--- src/rtl/rv32i_pkg.sv ---
// Shared RV32I definitions for the memory stage: data width,
// funct3 access encodings, FSM states and the EX/M register bundle.
package rv32i_pkg;

    localparam int DPW = 32;

    localparam logic [2:0] F3_B  = 3'b000;
    localparam logic [2:0] F3_H  = 3'b001;
    localparam logic [2:0] F3_W  = 3'b010;
    localparam logic [2:0] F3_BU = 3'b100;
    localparam logic [2:0] F3_HU = 3'b101;

    localparam logic [0:0] ST_IDLE = 1'b0;
    localparam logic [0:0] ST_WAIT = 1'b1;

    typedef struct packed {
        logic           regwrite;
        logic           resultsrc;
        logic           memwrite;
        logic           memread;
        logic [2:0]     funct3;
        logic [DPW-1:0] alu;
        logic [DPW-1:0] wdata;
        logic [4:0]     rd;
    } ex_m_t;

    function automatic logic misaligned(input logic [2:0] f3,
                                        input logic [1:0] off);
        return ((f3[1:0] == 2'b01) && off[0]) ||
               ((f3[1:0] == 2'b10) && (off != 2'b00));
    endfunction

endpackage

--- src/rtl/memory_stage_if.sv ---
// Data-memory request/response bus between the memory stage
// (master) and the data memory (slave).
interface memory_stage_if;

    logic                         dmem_req_o;
    logic                         dmem_we_o;
    logic [rv32i_pkg::DPW-1:0]    dmem_addr_o;
    logic [rv32i_pkg::DPW-1:0]    dmem_wdata_o;
    logic [3:0]                   dmem_be_o;
    logic                         dmem_ready_i;
    logic [rv32i_pkg::DPW-1:0]    dmem_rdata_i;

    modport master (
        output dmem_req_o, dmem_we_o, dmem_addr_o,
        output dmem_wdata_o, dmem_be_o,
        input  dmem_ready_i, dmem_rdata_i
    );

    modport slave (
        input  dmem_req_o, dmem_we_o, dmem_addr_o,
        input  dmem_wdata_o, dmem_be_o,
        output dmem_ready_i, dmem_rdata_i
    );

endinterface

--- src/rtl/load_align.sv ---
// Combinational load lane select plus sign/zero extension.
module load_align
    import rv32i_pkg::*;
(
    input  logic           i_memread,
    input  logic [2:0]     i_funct3,
    input  logic [1:0]     i_off,
    input  logic [DPW-1:0] i_rdata,
    output logic [DPW-1:0] o_data
);

    logic [DPW-1:0] w_shift;
    logic [7:0]     w_b;
    logic [15:0]    w_h;

    assign w_shift = i_rdata >> {i_off, 3'b000};
    assign w_b     = w_shift[7:0];
    assign w_h     = w_shift[15:0];

    always_comb begin
        o_data = '0;
        if (i_memread) begin
            case (i_funct3)
                F3_B:    o_data = {{(DPW-8){w_b[7]}}, w_b};
                F3_H:    o_data = {{(DPW-16){w_h[15]}}, w_h};
                F3_W:    o_data = i_rdata;
                F3_BU:   o_data = {{(DPW-8){1'b0}}, w_b};
                F3_HU:   o_data = {{(DPW-16){1'b0}}, w_h};
                default: o_data = '0;
            endcase
        end
    end

endmodule

--- src/rtl/memory_stage.sv ---
// RV32I memory stage: EX/M register, data-memory handshake FSM,
// store lane steering and load alignment.
module memory_stage
    import rv32i_pkg::*;
(
    input  logic           clk,
    input  logic           rst_n,
    input  logic           regwriteE,
    input  logic           resultsrcE,
    input  logic           memwriteE,
    input  logic           memreadE,
    input  logic [2:0]     funct3E,
    input  logic [DPW-1:0] aluresultE,
    input  logic [DPW-1:0] writedataE,
    input  logic [4:0]     RdE,
    input  logic           flushE,
    memory_stage_if.master dmem,
    output logic           regwriteM,
    output logic           resultsrcM,
    output logic [DPW-1:0] aluresultM,
    output logic [DPW-1:0] ReadDataM,
    output logic [4:0]     RdM,
    output logic           stallM,
    output logic           misalignM
);

    ex_m_t      r_ex;
    ex_m_t      w_next;
    logic [0:0] r_state;
    logic       w_memop;
    logic       w_mis;
    logic       w_req;
    logic [1:0] w_off;

    always_comb begin
        w_next           = '0;
        w_next.regwrite  = regwriteE;
        w_next.resultsrc = resultsrcE;
        w_next.memwrite  = memwriteE;
        w_next.memread   = memreadE;
        w_next.funct3    = funct3E;
        w_next.alu       = aluresultE;
        w_next.wdata     = writedataE;
        w_next.rd        = RdE;
    end

    assign w_off   = r_ex.alu[1:0];
    assign w_memop = r_ex.memread | r_ex.memwrite;
    assign w_mis   = w_memop & misaligned(r_ex.funct3, w_off);
    // A request in WAIT is held regardless of inputs until ready.
    assign w_req   = (r_state == ST_WAIT) | (w_memop & ~w_mis);
    assign stallM  = w_req & ~dmem.dmem_ready_i;

    always_ff @(posedge clk or negedge rst_n) begin
        if (!rst_n) begin
            r_ex <= '0;
        end else if (!stallM) begin
            r_ex <= flushE ? '0 : w_next;
        end
    end

    always_ff @(posedge clk or negedge rst_n) begin
        if (!rst_n) begin
            r_state <= ST_IDLE;
        end else begin
            case (r_state)
                ST_IDLE: if (w_req && !dmem.dmem_ready_i) r_state <= ST_WAIT;
                ST_WAIT: if (dmem.dmem_ready_i)           r_state <= ST_IDLE;
                default: r_state <= ST_IDLE;
            endcase
        end
    end

    assign dmem.dmem_req_o  = w_req;
    assign dmem.dmem_we_o   = r_ex.memwrite;
    assign dmem.dmem_addr_o = {r_ex.alu[DPW-1:2], 2'b00};

    always_comb begin
        case (r_ex.funct3[1:0])
            2'b00: begin
                dmem.dmem_be_o    = 4'b0001 << w_off;
                dmem.dmem_wdata_o = {4{r_ex.wdata[7:0]}};
            end
            2'b01: begin
                dmem.dmem_be_o    = 4'b0011 << w_off;
                dmem.dmem_wdata_o = {2{r_ex.wdata[15:0]}};
            end
            default: begin
                dmem.dmem_be_o    = 4'b1111;
                dmem.dmem_wdata_o = r_ex.wdata;
            end
        endcase
    end

    load_align u_load_align (
        .i_memread (r_ex.memread),
        .i_funct3  (r_ex.funct3),
        .i_off     (w_off),
        .i_rdata   (dmem.dmem_rdata_i),
        .o_data    (ReadDataM)
    );

    assign regwriteM  = r_ex.regwrite & ~stallM & ~w_mis;
    assign resultsrcM = r_ex.resultsrc;
    assign aluresultM = r_ex.alu;
    assign RdM        = r_ex.rd;
    assign misalignM  = w_mis;

endmodule

--- src/flat_wrapper.sv ---
// flat-port wrapper written by rule: the top's interface ports become plain ports
module memory_stage_flat import rv32i_pkg::*;
  (clk, rst_n, regwriteE, resultsrcE, memwriteE, memreadE, funct3E, aluresultE, writedataE, RdE, flushE, regwriteM, resultsrcM, aluresultM, ReadDataM, RdM, stallM, misalignM, dmem_dmem_req_o, dmem_dmem_we_o, dmem_dmem_addr_o, dmem_dmem_wdata_o, dmem_dmem_be_o, dmem_dmem_ready_i, dmem_dmem_rdata_i);
  memory_stage_if dmem_i ();
  input  logic clk;
  input  logic rst_n;
  input  logic regwriteE;
  input  logic resultsrcE;
  input  logic memwriteE;
  input  logic memreadE;
  input  logic [2:0] funct3E;
  input  logic [DPW-1:0] aluresultE;
  input  logic [DPW-1:0] writedataE;
  input  logic [4:0] RdE;
  input  logic flushE;
  output logic regwriteM;
  output logic resultsrcM;
  output logic [DPW-1:0] aluresultM;
  output logic [DPW-1:0] ReadDataM;
  output logic [4:0] RdM;
  output logic stallM;
  output logic misalignM;
  output wire logic [$bits(dmem_i.dmem_req_o)-1:0] dmem_dmem_req_o;
  output wire logic [$bits(dmem_i.dmem_we_o)-1:0] dmem_dmem_we_o;
  output wire logic [$bits(dmem_i.dmem_addr_o)-1:0] dmem_dmem_addr_o;
  output wire logic [$bits(dmem_i.dmem_wdata_o)-1:0] dmem_dmem_wdata_o;
  output wire logic [$bits(dmem_i.dmem_be_o)-1:0] dmem_dmem_be_o;
  input wire logic [$bits(dmem_i.dmem_ready_i)-1:0] dmem_dmem_ready_i;
  input wire logic [$bits(dmem_i.dmem_rdata_i)-1:0] dmem_dmem_rdata_i;
  assign dmem_dmem_req_o = dmem_i.dmem_req_o;
  assign dmem_dmem_we_o = dmem_i.dmem_we_o;
  assign dmem_dmem_addr_o = dmem_i.dmem_addr_o;
  assign dmem_dmem_wdata_o = dmem_i.dmem_wdata_o;
  assign dmem_dmem_be_o = dmem_i.dmem_be_o;
  assign dmem_i.dmem_ready_i = dmem_dmem_ready_i;
  assign dmem_i.dmem_rdata_i = dmem_dmem_rdata_i;
  memory_stage u_core (.clk(clk), .rst_n(rst_n), .regwriteE(regwriteE), .resultsrcE(resultsrcE), .memwriteE(memwriteE), .memreadE(memreadE), .funct3E(funct3E), .aluresultE(aluresultE), .writedataE(writedataE), .RdE(RdE), .flushE(flushE), .dmem(dmem_i), .regwriteM(regwriteM), .resultsrcM(resultsrcM), .aluresultM(aluresultM), .ReadDataM(ReadDataM), .RdM(RdM), .stallM(stallM), .misalignM(misalignM));
endmodule
--- config.mk ---
export PLATFORM = asap7
export DESIGN_NAME = memory_stage_flat
export DESIGN_NICKNAME = d
export VERILOG_FILES = /design/src/rtl/rv32i_pkg.sv /design/src/rtl/memory_stage_if.sv /design/src/rtl/load_align.sv /design/src/rtl/memory_stage.sv /design/src/flat_wrapper.sv
export SDC_FILE = /design/constraint.sdc
export NUM_CORES = 1
export LEC_CHECK = 0
export ABC_AREA = 1
export BUFFER_PORTS_ARGS = -buffer_cell BUFx4_ASAP7_75t_R
export CORE_MARGIN = 1.2
export CORE_UTILIZATION = 53
export CORNER = TC
export DETAILED_ROUTE_END_ITERATION = 6
export PLACE_DENSITY = 0.89
export SLEW_MARGIN = 20
export SYNTH_ARGS = -nofsm -noshare
export SYNTH_HDL_FRONTEND = slang
export SYNTH_SLANG_ARGS = --single-unit
--- constraint.sdc ---
# times in ps, capacitances in fF
create_clock -name clk -period 300 [get_ports clk]
set_input_delay 45 -clock clk [delete_from_list [all_inputs] [get_ports clk]]
set_output_delay 45 -clock clk [all_outputs]
set_load 5 [all_outputs]
==> results.md, run 1 <==
- Status: finished with violations
- Violated checks: setup timing
- Critical path's largest stage delay: between 70 and 80 ps
- Final Critical Period: ~370 ps
- Pwr dens: between 10000 and 15000 nW/um^2
- Slew @ Worst Pin: roughly 290 ps
- Final setup margin: -65.8 ps
- CP arrival: about 320 ps
- Remaining Overflow, GRT: 0
- CTS max path bufs: 2
- Post-synth top area cell: DFFASRHQNx1
- Area growth from synthesis to layout: 41.8%
- Slew Viols, Final: 0
- Fraction of layout cells with a size suffix above 1: about a third
- # setup viols final: around 120
- Leak Pwr: roughly 120 nW
- Synth Instances: between 800 and 900
- Slowest CP cell: DFFASRHQNx1
- Total power: about 1.5 mW
- DP Worst Slack: -10.7 ps
- Slew Limit Headroom: 8.66%
- First-pass GRT wire length: between 3000 and 4000 um
- Vias in the first global route: 7693
- Antenna-violating nets left: 0
- TritonCTS clock tree: built
- Critical Path Most Common Cell: BUFx6f
- Synth top area share: between 30 and 40%
- Post-Layout Cell Count: around 1300
- Nets: roughly 1300
- Inst Count DP: 1211
- DRC viols: 0
- WS Path Type: register to primary output
- CTS sink cnt: 77
- Clk pin slew, worst setup/hold paths: between 20 and 30 ps
- CP Cell Sequence: BUFx6f -> OA21x2 -> OAI21x1 -> AOI21x1 -> NOR2x2 -> BUFx6f -> AOI21x1 -> BUFx6f
- CP Launch Type: register
- Mean post-synth cell area: approximately 0.11 sq um
- Synth unique cells: 27
- RSZ-0062 raised after global routing: true
- Die Span X: roughly 16 um
- DP HPWL: roughly 1800 um
- Htree depth: 3
- Cell at the root of the clock tree: BUFx4
- Starting density of the core: a little over half
- CP Max Fanout: 11
- CTS buffer count: 9
- Gp weighted congestion: between 0.5 and 0.6
- Yosys warns: 1
- Crit path from: u_core.aluresultM[0]$_DFFE_PN0N_
- Maxcap violations: 0
- Synth Cell Area: ~96 sq um
- Seq cells post-synth: 77
- IO Pins: about 260
- Filler cell count: 821
- Largest net degree at the start of global routing: 78
- Number of vias per cell: approximately 6.4
- Skew final: around 4.7 ps
- Max Clock Freq: around 2700 MHz
- Final Hold Viols: 0
- DIE AREA: around 250 sq um
- Initial DRT Pass Iterations: 4
- Core Box Area: about 180 sq um
- Reg-to-Reg Start: u_core.aluresultM[0]$_DFFE_PN0N_
- Inserted Diodes: 0
- Routed vias: between 8000 and 9000
- Initial DRC Count: 194
- Post-layout util: 76.7%
- GRT Resource Usage Total: between 10% and 20%
- Sequential-to-total area share from yosys stat: 30.4%
- Fin Setup TNS: -3475 ps
- Hold Crit Class: input port to asynchronous set/reset pin
- Worst skew pair latency: 65 ps
- Largest cells by area after synthesis: DFFASRHQNx1 (30%), NAND2x1 (17%), OAI21x1 (10%), NOR2x1 (10%), BUFx2 (9.1%)
- Routed WL: about 2600 um
- PortBufs: between 200 and 300
- Crit path required time: 255 ps
- Die H: around 16 um
- FF+latch area: roughly 30 sq um
- Crit end category: primary output
- VDD IR max: 0.00401 V
- Area occupied by multi-input gates: 51.0 sq um
- Fin crit share: 122%
- Num rows: 49
- WL/cell: about 2.1 um
## timing repair
item                                   CTS  global route
hold buffers                             0             1
setup endpoints to repair               94           142
gates cloned                             7            10
pin swaps                                5            85
setup buffers                           22             8
gates resized for setup                151            69
endpoints found under the hold margin    0             3
## layout make-up
class / count / share of cell area [%]
clock buffer: 13 / 1.04
inverter: 168 / 5.52
tap: 98 / 2.10
timing repair buffer: 331 / 29.7
tie: 79 / 2.54
sequential: 77 / 21.5
clock inverter: 3 / 0.172
multi-input combinational: 497 / 37.5
## sequential cells by signal, indices dropped and copies added, names as in the netlist
signal / flops
u_core.r_state: 1
u_core.r_ex: 37
u_core.aluresultM: 32
u_core.RdM: 5
u_core.resultsrcM: 1
u_core.dmem.dmem_we_o: 1
## where the power goes
group          internal, mW  switching, mW  total, mW
Clock                0.0869          0.110      0.197
Combinational         0.430          0.541      0.971
Sequential            0.277         0.0237      0.301
Total                 0.794          0.674       1.47
## cells in the mapped netlist, drive strengths merged
cell,n
NAND3,2
NOR3,1
BUF,133
AND2,1
NOR2,114
NAND2,187
OA21,3
AO21,25
OAI22,7
OR3,1
AND3,11
TIEHI,1
INV,168
AO221,8
OAI21,86
DFFASRHQN,77
OR4,6
AOI21,38
AOI22,7
TIELO,1
## cells by family after synthesis
kind of cell,after synthesis,share of synthesized area (%)
flip-flops,77,30.4
AND/OR/NAND/NOR,323,30.0
AO/OA/AOI/OAI,174,21.0
buffers and inverters,301,18.4
other,2,0.0913
## critical path, delay by kind of cell, from the launching register on
kind / cells / cell delay [ps]
simple gates: 1 / 18
compound gates: 4 / 79
buf+inv: 3 / 83
flops: 1 / 74
## path summary, 6_finish.rpt
kind,end,slack (ps),cells past startpoint
worst max-delay path,ReadDataM[28],-66,8
worst min-delay path,u_core.r_ex[19]$_DFFE_PN0N_,3,2
worst max register to register,u_core.aluresultM[10]$_DFFE_PN0N_,-15,10
worst min register to register,u_core.RdM[4]$_DFFE_PN0N_,71,3
max in group asynchronous,u_core.RdM[0]$_DFFE_PN0N_,207,2
min in group clk,u_core.RdM[4]$_DFFE_PN0N_,13,5
## routing by layer
| metal | global-route usage, % | vias to the layer above | routed length, um |
|---|---|---|---|
| M7 | 0 | - | 0 |
| M6 | 0 | 0 | 0 |
| M5 | 4.93 | 0 | 169 |
| M4 | 4.78 | 144 | 378 |
| M3 | 23.2 | 675 | 1220 |
| M2 | 25.3 | 4268 | 836 |
| M1 | - | 3055 | - |
## stage by stage
| stage | hold slack [ps] | area (sq um) |
|---|---|---|
| finish | 3.47 | 136 |
| global route | 11.2 | 136 |
| CTS | 12.2 | 131 |
| detailed placement | 69.9 | 122 |
| global placement | 69.6 | 122 |
| floorplan | 23.8 | 99.4 |
## cell usage in the layout (no fill, tap or decap), drive strengths merged
master and n:
BUF 344, NAND2 187, INV 171, NOR2 114, OAI21 86, DFFASRHQN 77, TIEHI 77, AOI21 38
AO21 25, AND3 11, AO221 8, OAI22 7, AOI22 7, OR4 6, OA21 3, TIELO 2
NAND3 2, AND2 1, OR3 1, NOR3 1
Note: power is estimated with default switching activity, not from simulation.
==> run 2, diff against run 1 <==
- HOLD_SLACK_MARGIN: unset -> 8.0
- PLACE_DENSITY: 0.89 -> 0.88
- SYNTH_HIERARCHICAL: unset -> 1
- SYNTH_MINIMUM_KEEP_SIZE: unset -> 0
==> results.md, run 2 <==
- M2 WL: roughly 880 um
- Slowest CP cell: DFFASRHQNx1
- Hold Crit Class: input port to register
- PortBufs: approximately 250
- Fin crit share: 121%
- Fin Setup TNS: -3219 ps
- Max Clock Freq: 2750 MHz
- Status: finished with violations
- Commonest cells in the netlist: NAND2x1 (191), INVx1 (166), BUFx2 (113)
- Reg2reg setup slack: -25 ps
- Post-synth top area cell: DFFASRHQNx1
- Routed vias: between 8000 and 9000
- Die H: between 15 and 20 um
- Leak Pwr: 128 nW
- Max layer used: M5
- Switching pwr: ~0.70 mW
- Reg-to-Reg Start: u_core/aluresultM[0]$_DFFE_PN0N_
- Count leader, synth: NAND2x1
- Final setup margin: -63.0 ps
- Num rows: between 40 and 50
- Synth top area share: between 20% and 30%
- Post-layout util: approximately 79%
- Routed WL: 2710 um
- Final Hold Viols: 0
- Yosys warns: 34
- CP Max Fanout: 7
- Mean post-synth cell area: 0.109 sq um
- R2R cell count: 12
- WL/cell: 2.07 um
- M3 wire length: ~1400 um
- Gate power share: roughly two thirds
- CP Cell Sequence: INVx2 -> NOR2x2 -> NAND2x2 -> AOI21x1 -> NOR2x2 -> BUFx6f -> AOI21x1 -> BUFx6f
- Commonest non-fill, non-tap cell in the layout: BUFx4
- Main synth FF type: DFFASRHQNx1
- Htree depth: 3
- Pwr dens: between 10000 and 15000 nW/um^2
- Initial DRC Count: between 200 and 250
- CTS buffer count: 9
- Biggest register: u_core/r_ex
- IO Pins: between 200 and 300
- Slew Limit Headroom: a little over a third
- Remaining Overflow, GRT: 0
- Initial DRT Pass Iterations: 4
- Hold EP: u_core/aluresultM[30]$_DFFE_PN0N_
- DIE AREA: ~260 sq um
- Inserted Diodes: 0
- CTS max path bufs: 2
- Net Sw Frac: between 40% and 50%
- Synth Instances: 899
- DRC viols: 0
- # setup viols final: about 120
- CP arrival: between 300 and 400 ps
- Fraction of layout cells with a size suffix above 1: 35.8%
- Crit end category: primary output
- Area growth from synthesis to layout: 44.2%
- Crit path required time: around 260 ps
- Number of flip-flops under the largest register name: 37
- Largest cells by area after synthesis: DFFASRHQNx1 (30%), NAND2x1 (17%), OAI21x1 (12%), NOR2x1 (9.9%), BUFx2 (8.4%)
- Synth unique cells: 31
- Clk pin slew, worst setup/hold paths: about 26 ps
- Violated checks: setup timing
- Slew Viols, Final: 0
- Die Span X: approximately 16 um
- M4 wire len: ~280 um
- VDD IR max: ~0.0034 V
- Slew @ Worst Pin: 205 ps
- Critical path's largest stage delay: ~80 ps
- Seq cells post-synth: 77
- Largest net degree at the start of global routing: 78
- Reg power frac: about a fifth
- Sequential-to-total area share from yosys stat: 29.7%
- Final Critical Period: 363 ps
- Vias in the first global route: 7862
- First-pass GRT wire length: between 4000 and 5000 um
- Synth Cell Area: approximately 100 sq um
- R2r endpoint: u_core/aluresultM[10]$_DFFE_PN0N_
- Clock network power share: between 10% and 20%
- RSZ-0062 raised after global routing: true
- WS Path Type: register to primary output
- Final Instance Area: between 100 and 150 sq um
- Worst skew pair latency: between 60 and 70 ps
- Gp weighted congestion: between 0.6 and 0.7
- Hold WS: between 10 and 15 ps
- Cell at the root of the clock tree: BUFx4
- Filler cell count: 804
- Nets: between 1000 and 1500
- Post-synthesis async set-or-reset flop share: 100%
- CTS sink cnt: between 70 and 80
- Internal: a little over 0.8 mW
- Starting density of the core: 54.8%
- Total power: roughly 1.5 mW
- Most frequent cells in the layout: BUFx4 (196), NAND2x1 (178), INVx1 (160)
- Hold path depth: 5
- TritonCTS clock tree: built
- Area of placed instances: 127 sq um
- CP Launch Type: register
- Maxcap violations: 0
- Antenna-violating nets left: 0
- Skew final: 4.31 ps
- Core Box Area: about 180 sq um
- Hold Startpoint: aluresultE[30]
- Number of vias per cell: roughly 6.3
- GRT Resource Usage Total: roughly an eighth
- DP HPWL: 1890 um
[run 2: changes by cell type after synthesis, moves of 3 or more]
cell / delta
BUFx2: -7
OR4x1: -6
NAND2x1: +5
AOI21x1: +14
OAI22x1: -7
AO21x1: +5
AOI22x1: -6
AND3x1: -10
OA21x2: +11
BUFx3: +3
OAI21x1: +13
[run 2: area by class of cell]
| cell class | instances | area, sq um | share of cell area (%) |
|---|---|---|---|
| Multi-Input combinational cell | 519 | 53.3 | 37.6 |
| Timing Repair Buffer | 344 | 43.0 | 30.3 |
| Sequential cell | 77 | 29.2 | 20.6 |
| Inverter | 172 | 8.09 | 5.71 |
| Tie cell | 79 | 3.46 | 2.44 |
| Tap cell | 98 | 2.86 | 2.02 |
| Clock buffer | 12 | 1.40 | 0.988 |
| Clock inverter | 4 | 0.350 | 0.247 |
| Timing Repair inverter | 1 | 0.0583 | 0.0412 |
[run 2: power by group through the flow]
stage	Combinational, mW	Sequential [mW]	Clock [mW]
6_report	1.02	0.299	0.204
5_1_grt	1.05	0.301	0.213
4_1_cts	0.931	0.298	0.205
3_5_place_dp	0.820	0.302	0
3_3_place_gp	0.815	0.301	0
2_1_floorplan	0.594	0.301	0
[run 2: how the worst max path moves through the flow]
stage / startpoint / end / slack (ps) / depth (start not counted)
after floorplan: u_core/r_ex[70]$_DFFE_PN0N_ / ReadDataM[21] / -19 / 9
after global placement: u_core/r_ex[70]$_DFFE_PN0N_ / u_core/r_ex[23]$_DFFE_PN0N_ / -3 / 9
after detailed placement: u_core/r_ex[70]$_DFFE_PN0N_ / u_core/r_ex[32]$_DFFE_PN0N_ / -9 / 9
after CTS: u_core/aluresultM[0]$_DFFE_PN0N_ / ReadDataM[20] / -57 / 8
after global routing: u_core/aluresultM[0]$_DFFE_PN0N_ / ReadDataM[20] / -74 / 8
final: u_core/aluresultM[0]$_DFFE_PN0N_ / ReadDataM[20] / -63 / 8
[run 2: kinds of logic after synthesis]
group | Yosys count | share of synthesized area, %
AO/OA/AOI/OAI | 204 | 23.4
buffers and inverters | 301 | 18.3
flip-flops | 77 | 29.7
other | 2 | 0.0890
AND/OR/NAND/NOR | 315 | 28.5
[run 2: what timing repair did]
| item | CTS | global route |
|---|---|---|
| setup buffers | 21 | 9 |
| gates cloned | 8 | 7 |
| gates resized for setup | 189 | 61 |
| setup endpoints to repair | 133 | 141 |
| hold endpoints to repair | 0 | 1 |
| hold buffers | 0 | 1 |
| pin swaps | 27 | 75 |
[run 2: stage by stage]
stage | std cells | worst slack [ps]
floorplan | 976 | -19.1
global placement | 1250 | -3.17
detailed placement | 1250 | -9.47
CTS | 1292 | -57.2
global route | 1306 | -74.1
finish | 1306 | -63.0
[run 2: per-layer routing]
layer  up-vias  global-route usage [%]
M1        3152                       -
M2        4266                    24.7
M3         660                    25.1
M4         171                    3.31
M5           0                    5.15
M6           0                       0
M7           -                       0
[run 2: worst max-delay path: cells and delay by family, from the launching register on]
kind / cells / cell delay [ps]
AND/OR/NAND/NOR: 3 / 60
buffers and inverters: 3 / 81
flip-flops: 1 / 80
AO/OA/AOI/OAI: 2 / 31
==> run 3, diff against run 2 <==
- PLACE_DENSITY: 0.88 -> unset
- PLACE_DENSITY_LB_ADDON: unset -> 0.2
==> results.md, run 3 (synthesis results as in run 2) <==
- Filler cell count: ~900
- Gp weighted congestion: about 0.59
- Hold Startpoint: writedataE[18]
- Hold path depth: 5
- Violated checks: setup timing
- Reg2reg setup slack: -9 ps
- Antenna-violating nets left: 0
- Slew Viols, Final: 0
- Cell at the root of the clock tree: BUFx4
- Gate power share: between 60% and 70%
- WS Path Type: register to primary output
- Slew @ Worst Pin: around 140 ps
- IO Pins: about 260
- Number of flip-flops under the largest register name: 37
- Pwr dens: 10700 nW/um^2
- Number of vias per cell: roughly 6.2
- First-pass GRT wire length: between 3000 and 4000 um
- Worst skew pair latency: about 64 ps
- Maxcap violations: 0
- Reg-to-Reg Start: u_core/r_ex[70]$_DFFE_PN0N_
- DRC viols: 0
- CTS buffer count: 9
- CP Launch Type: register
- Internal: roughly 0.80 mW
- Initial DRT Pass Iterations: 5
- Total power: approximately 1.5 mW
- Inserted Diodes: 0
- Switching pwr: slightly below 0.7 mW
- Slew Limit Headroom: 57.2%
- Net Sw Frac: a little under half
- Remaining Overflow, GRT: 0
- Routed WL: 2500 um
- Clk pin slew, worst setup/hold paths: between 30 and 40 ps
- Final Critical Period: roughly 370 ps
- Area of placed instances: approximately 130 sq um
- Inst Count DP: roughly 1200
- Hold WS: about 11 ps
- Num rows: 49
- Largest net degree at the start of global routing: 78
- Hold Crit Class: input port to register
- GRT Resource Usage Total: between 10 and 15%
- CP arrival: around 320 ps
- Die Span X: roughly 16 um
- RSZ-0062 raised after global routing: true
- Area growth from synthesis to layout: 42.5%
- Final Instance Area: 140 sq um
- Nets: roughly 1300
- PortBufs: about 250
- Htree depth: 3
- Post-layout util: 78.1%
- Biggest register: u_core/r_ex
- TritonCTS clock tree: built
- R2R cell count: 11
- DP HPWL: roughly 1800 um
- Status: finished with violations
- CP Max Fanout: 6
- Leak Pwr: 125 nW
- WL/cell: approximately 1.9 um
- Post-Layout Cell Count: 1294
- Die H: ~16 um
- DIE AREA: 256 sq um
- Commonest non-fill, non-tap cell in the layout: BUFx4
- DP Worst Slack: -3.36 ps
- Fraction of layout cells with a size suffix above 1: between 30% and 40%
- Routed vias: between 8000 and 9000
- Crit path required time: 255 ps
- Hold EP: u_core/r_ex[23]$_DFFE_PN0N_
- CTS max path bufs: 2
- Initial DRC Count: roughly 140
- Starting density of the core: approximately 55%
- Vias in the first global route: roughly 7400
- Fin Setup TNS: -2726 ps
- Skew final: roughly 3.9 ps
- CTS sink cnt: 77
- Reg power frac: about a fifth
- Most frequent cells in the layout: BUFx4 (198), NAND2x1 (174), INVx1 (161)
- Crit end category: primary output
- # setup viols final: approximately 100
- Final Hold Viols: 0
- Final setup margin: -65.5 ps
- Clock network power share: between 10 and 15%
- Core Box Area: roughly 180 sq um
- R2r endpoint: u_core/r_ex[10]$_DFFE_PN0N_
- Max Clock Freq: 2740 MHz
- VDD IR max: between 0.003 and 0.004 V
- Fin crit share: 122%
-- run 3: metal layers --
metal,global-route usage [%],up-vias,wire [um]
M6,0,0,0
M5,4.73,0,148
M4,3.72,157,284
M3,22.5,594,1210
M1,-,3128,-
M2,24.5,4128,857
M7,0,-,0
-- run 3: cell type report --
cell class	instances	area [sq um]	area share, %
Timing Repair inverter	1	0.0583	0.0417
Tap cell	98	2.86	2.04
Timing Repair Buffer	332	40.8	29.2
Multi-Input combinational cell	519	53.5	38.2
Sequential cell	77	29.2	20.9
Tie cell	79	3.46	2.47
Clock buffer	11	1.30	0.927
Clock inverter	5	0.700	0.500
Inverter	172	8.06	5.76
-- run 3: worst max path at each step --
stage	from	to	slack, ps	depth (start not counted)
6_report	u_core/r_ex[70]$_DFFE_PN0N_	ReadDataM[27]	-66	8
5_1_grt	u_core/r_ex[70]$_DFFE_PN0N_	ReadDataM[16]	-79	8
4_1_cts	u_core/r_ex[70]$_DFFE_PN0N_	ReadDataM[21]	-66	8
3_5_place_dp	u_core/r_ex[70]$_DFFE_PN0N_	ReadDataM[8]	-3	8
3_3_place_gp	u_core/r_ex[70]$_DFFE_PN0N_	ReadDataM[8]	-0.2	8
2_1_floorplan	u_core/r_ex[70]$_DFFE_PN0N_	ReadDataM[21]	-19	9
-- run 3: power by group through the flow --
stage	clock [mW]	combinational, mW	sequential, mW
after floorplan	0	0.594	0.301
after CTS	0.209	0.903	0.299
final	0.209	0.983	0.299
after global placement	0	0.807	0.301
after global routing	0.221	1.01	0.301
after detailed placement	0	0.810	0.302
-- run 3: critical path, stage by stage, from the launching register on --
cell and delay [ps]:
DFFASRHQNx1 66, INVx2 23, BUFx3 26, OR3x1 29
AOI21x1 22, NOR2x2 22, BUFx6f 26, AOI21x1 15
BUFx6f 24
-- run 3: what timing repair did --
action,4_1_cts,5_1_grt
setup buffers,14,4
pin swaps,23,60
hold buffers,0,3
gates cloned,5,8
endpoints found under the hold margin,0,35
resized for setup,186,60
endpoints found under the setup margin,77,127
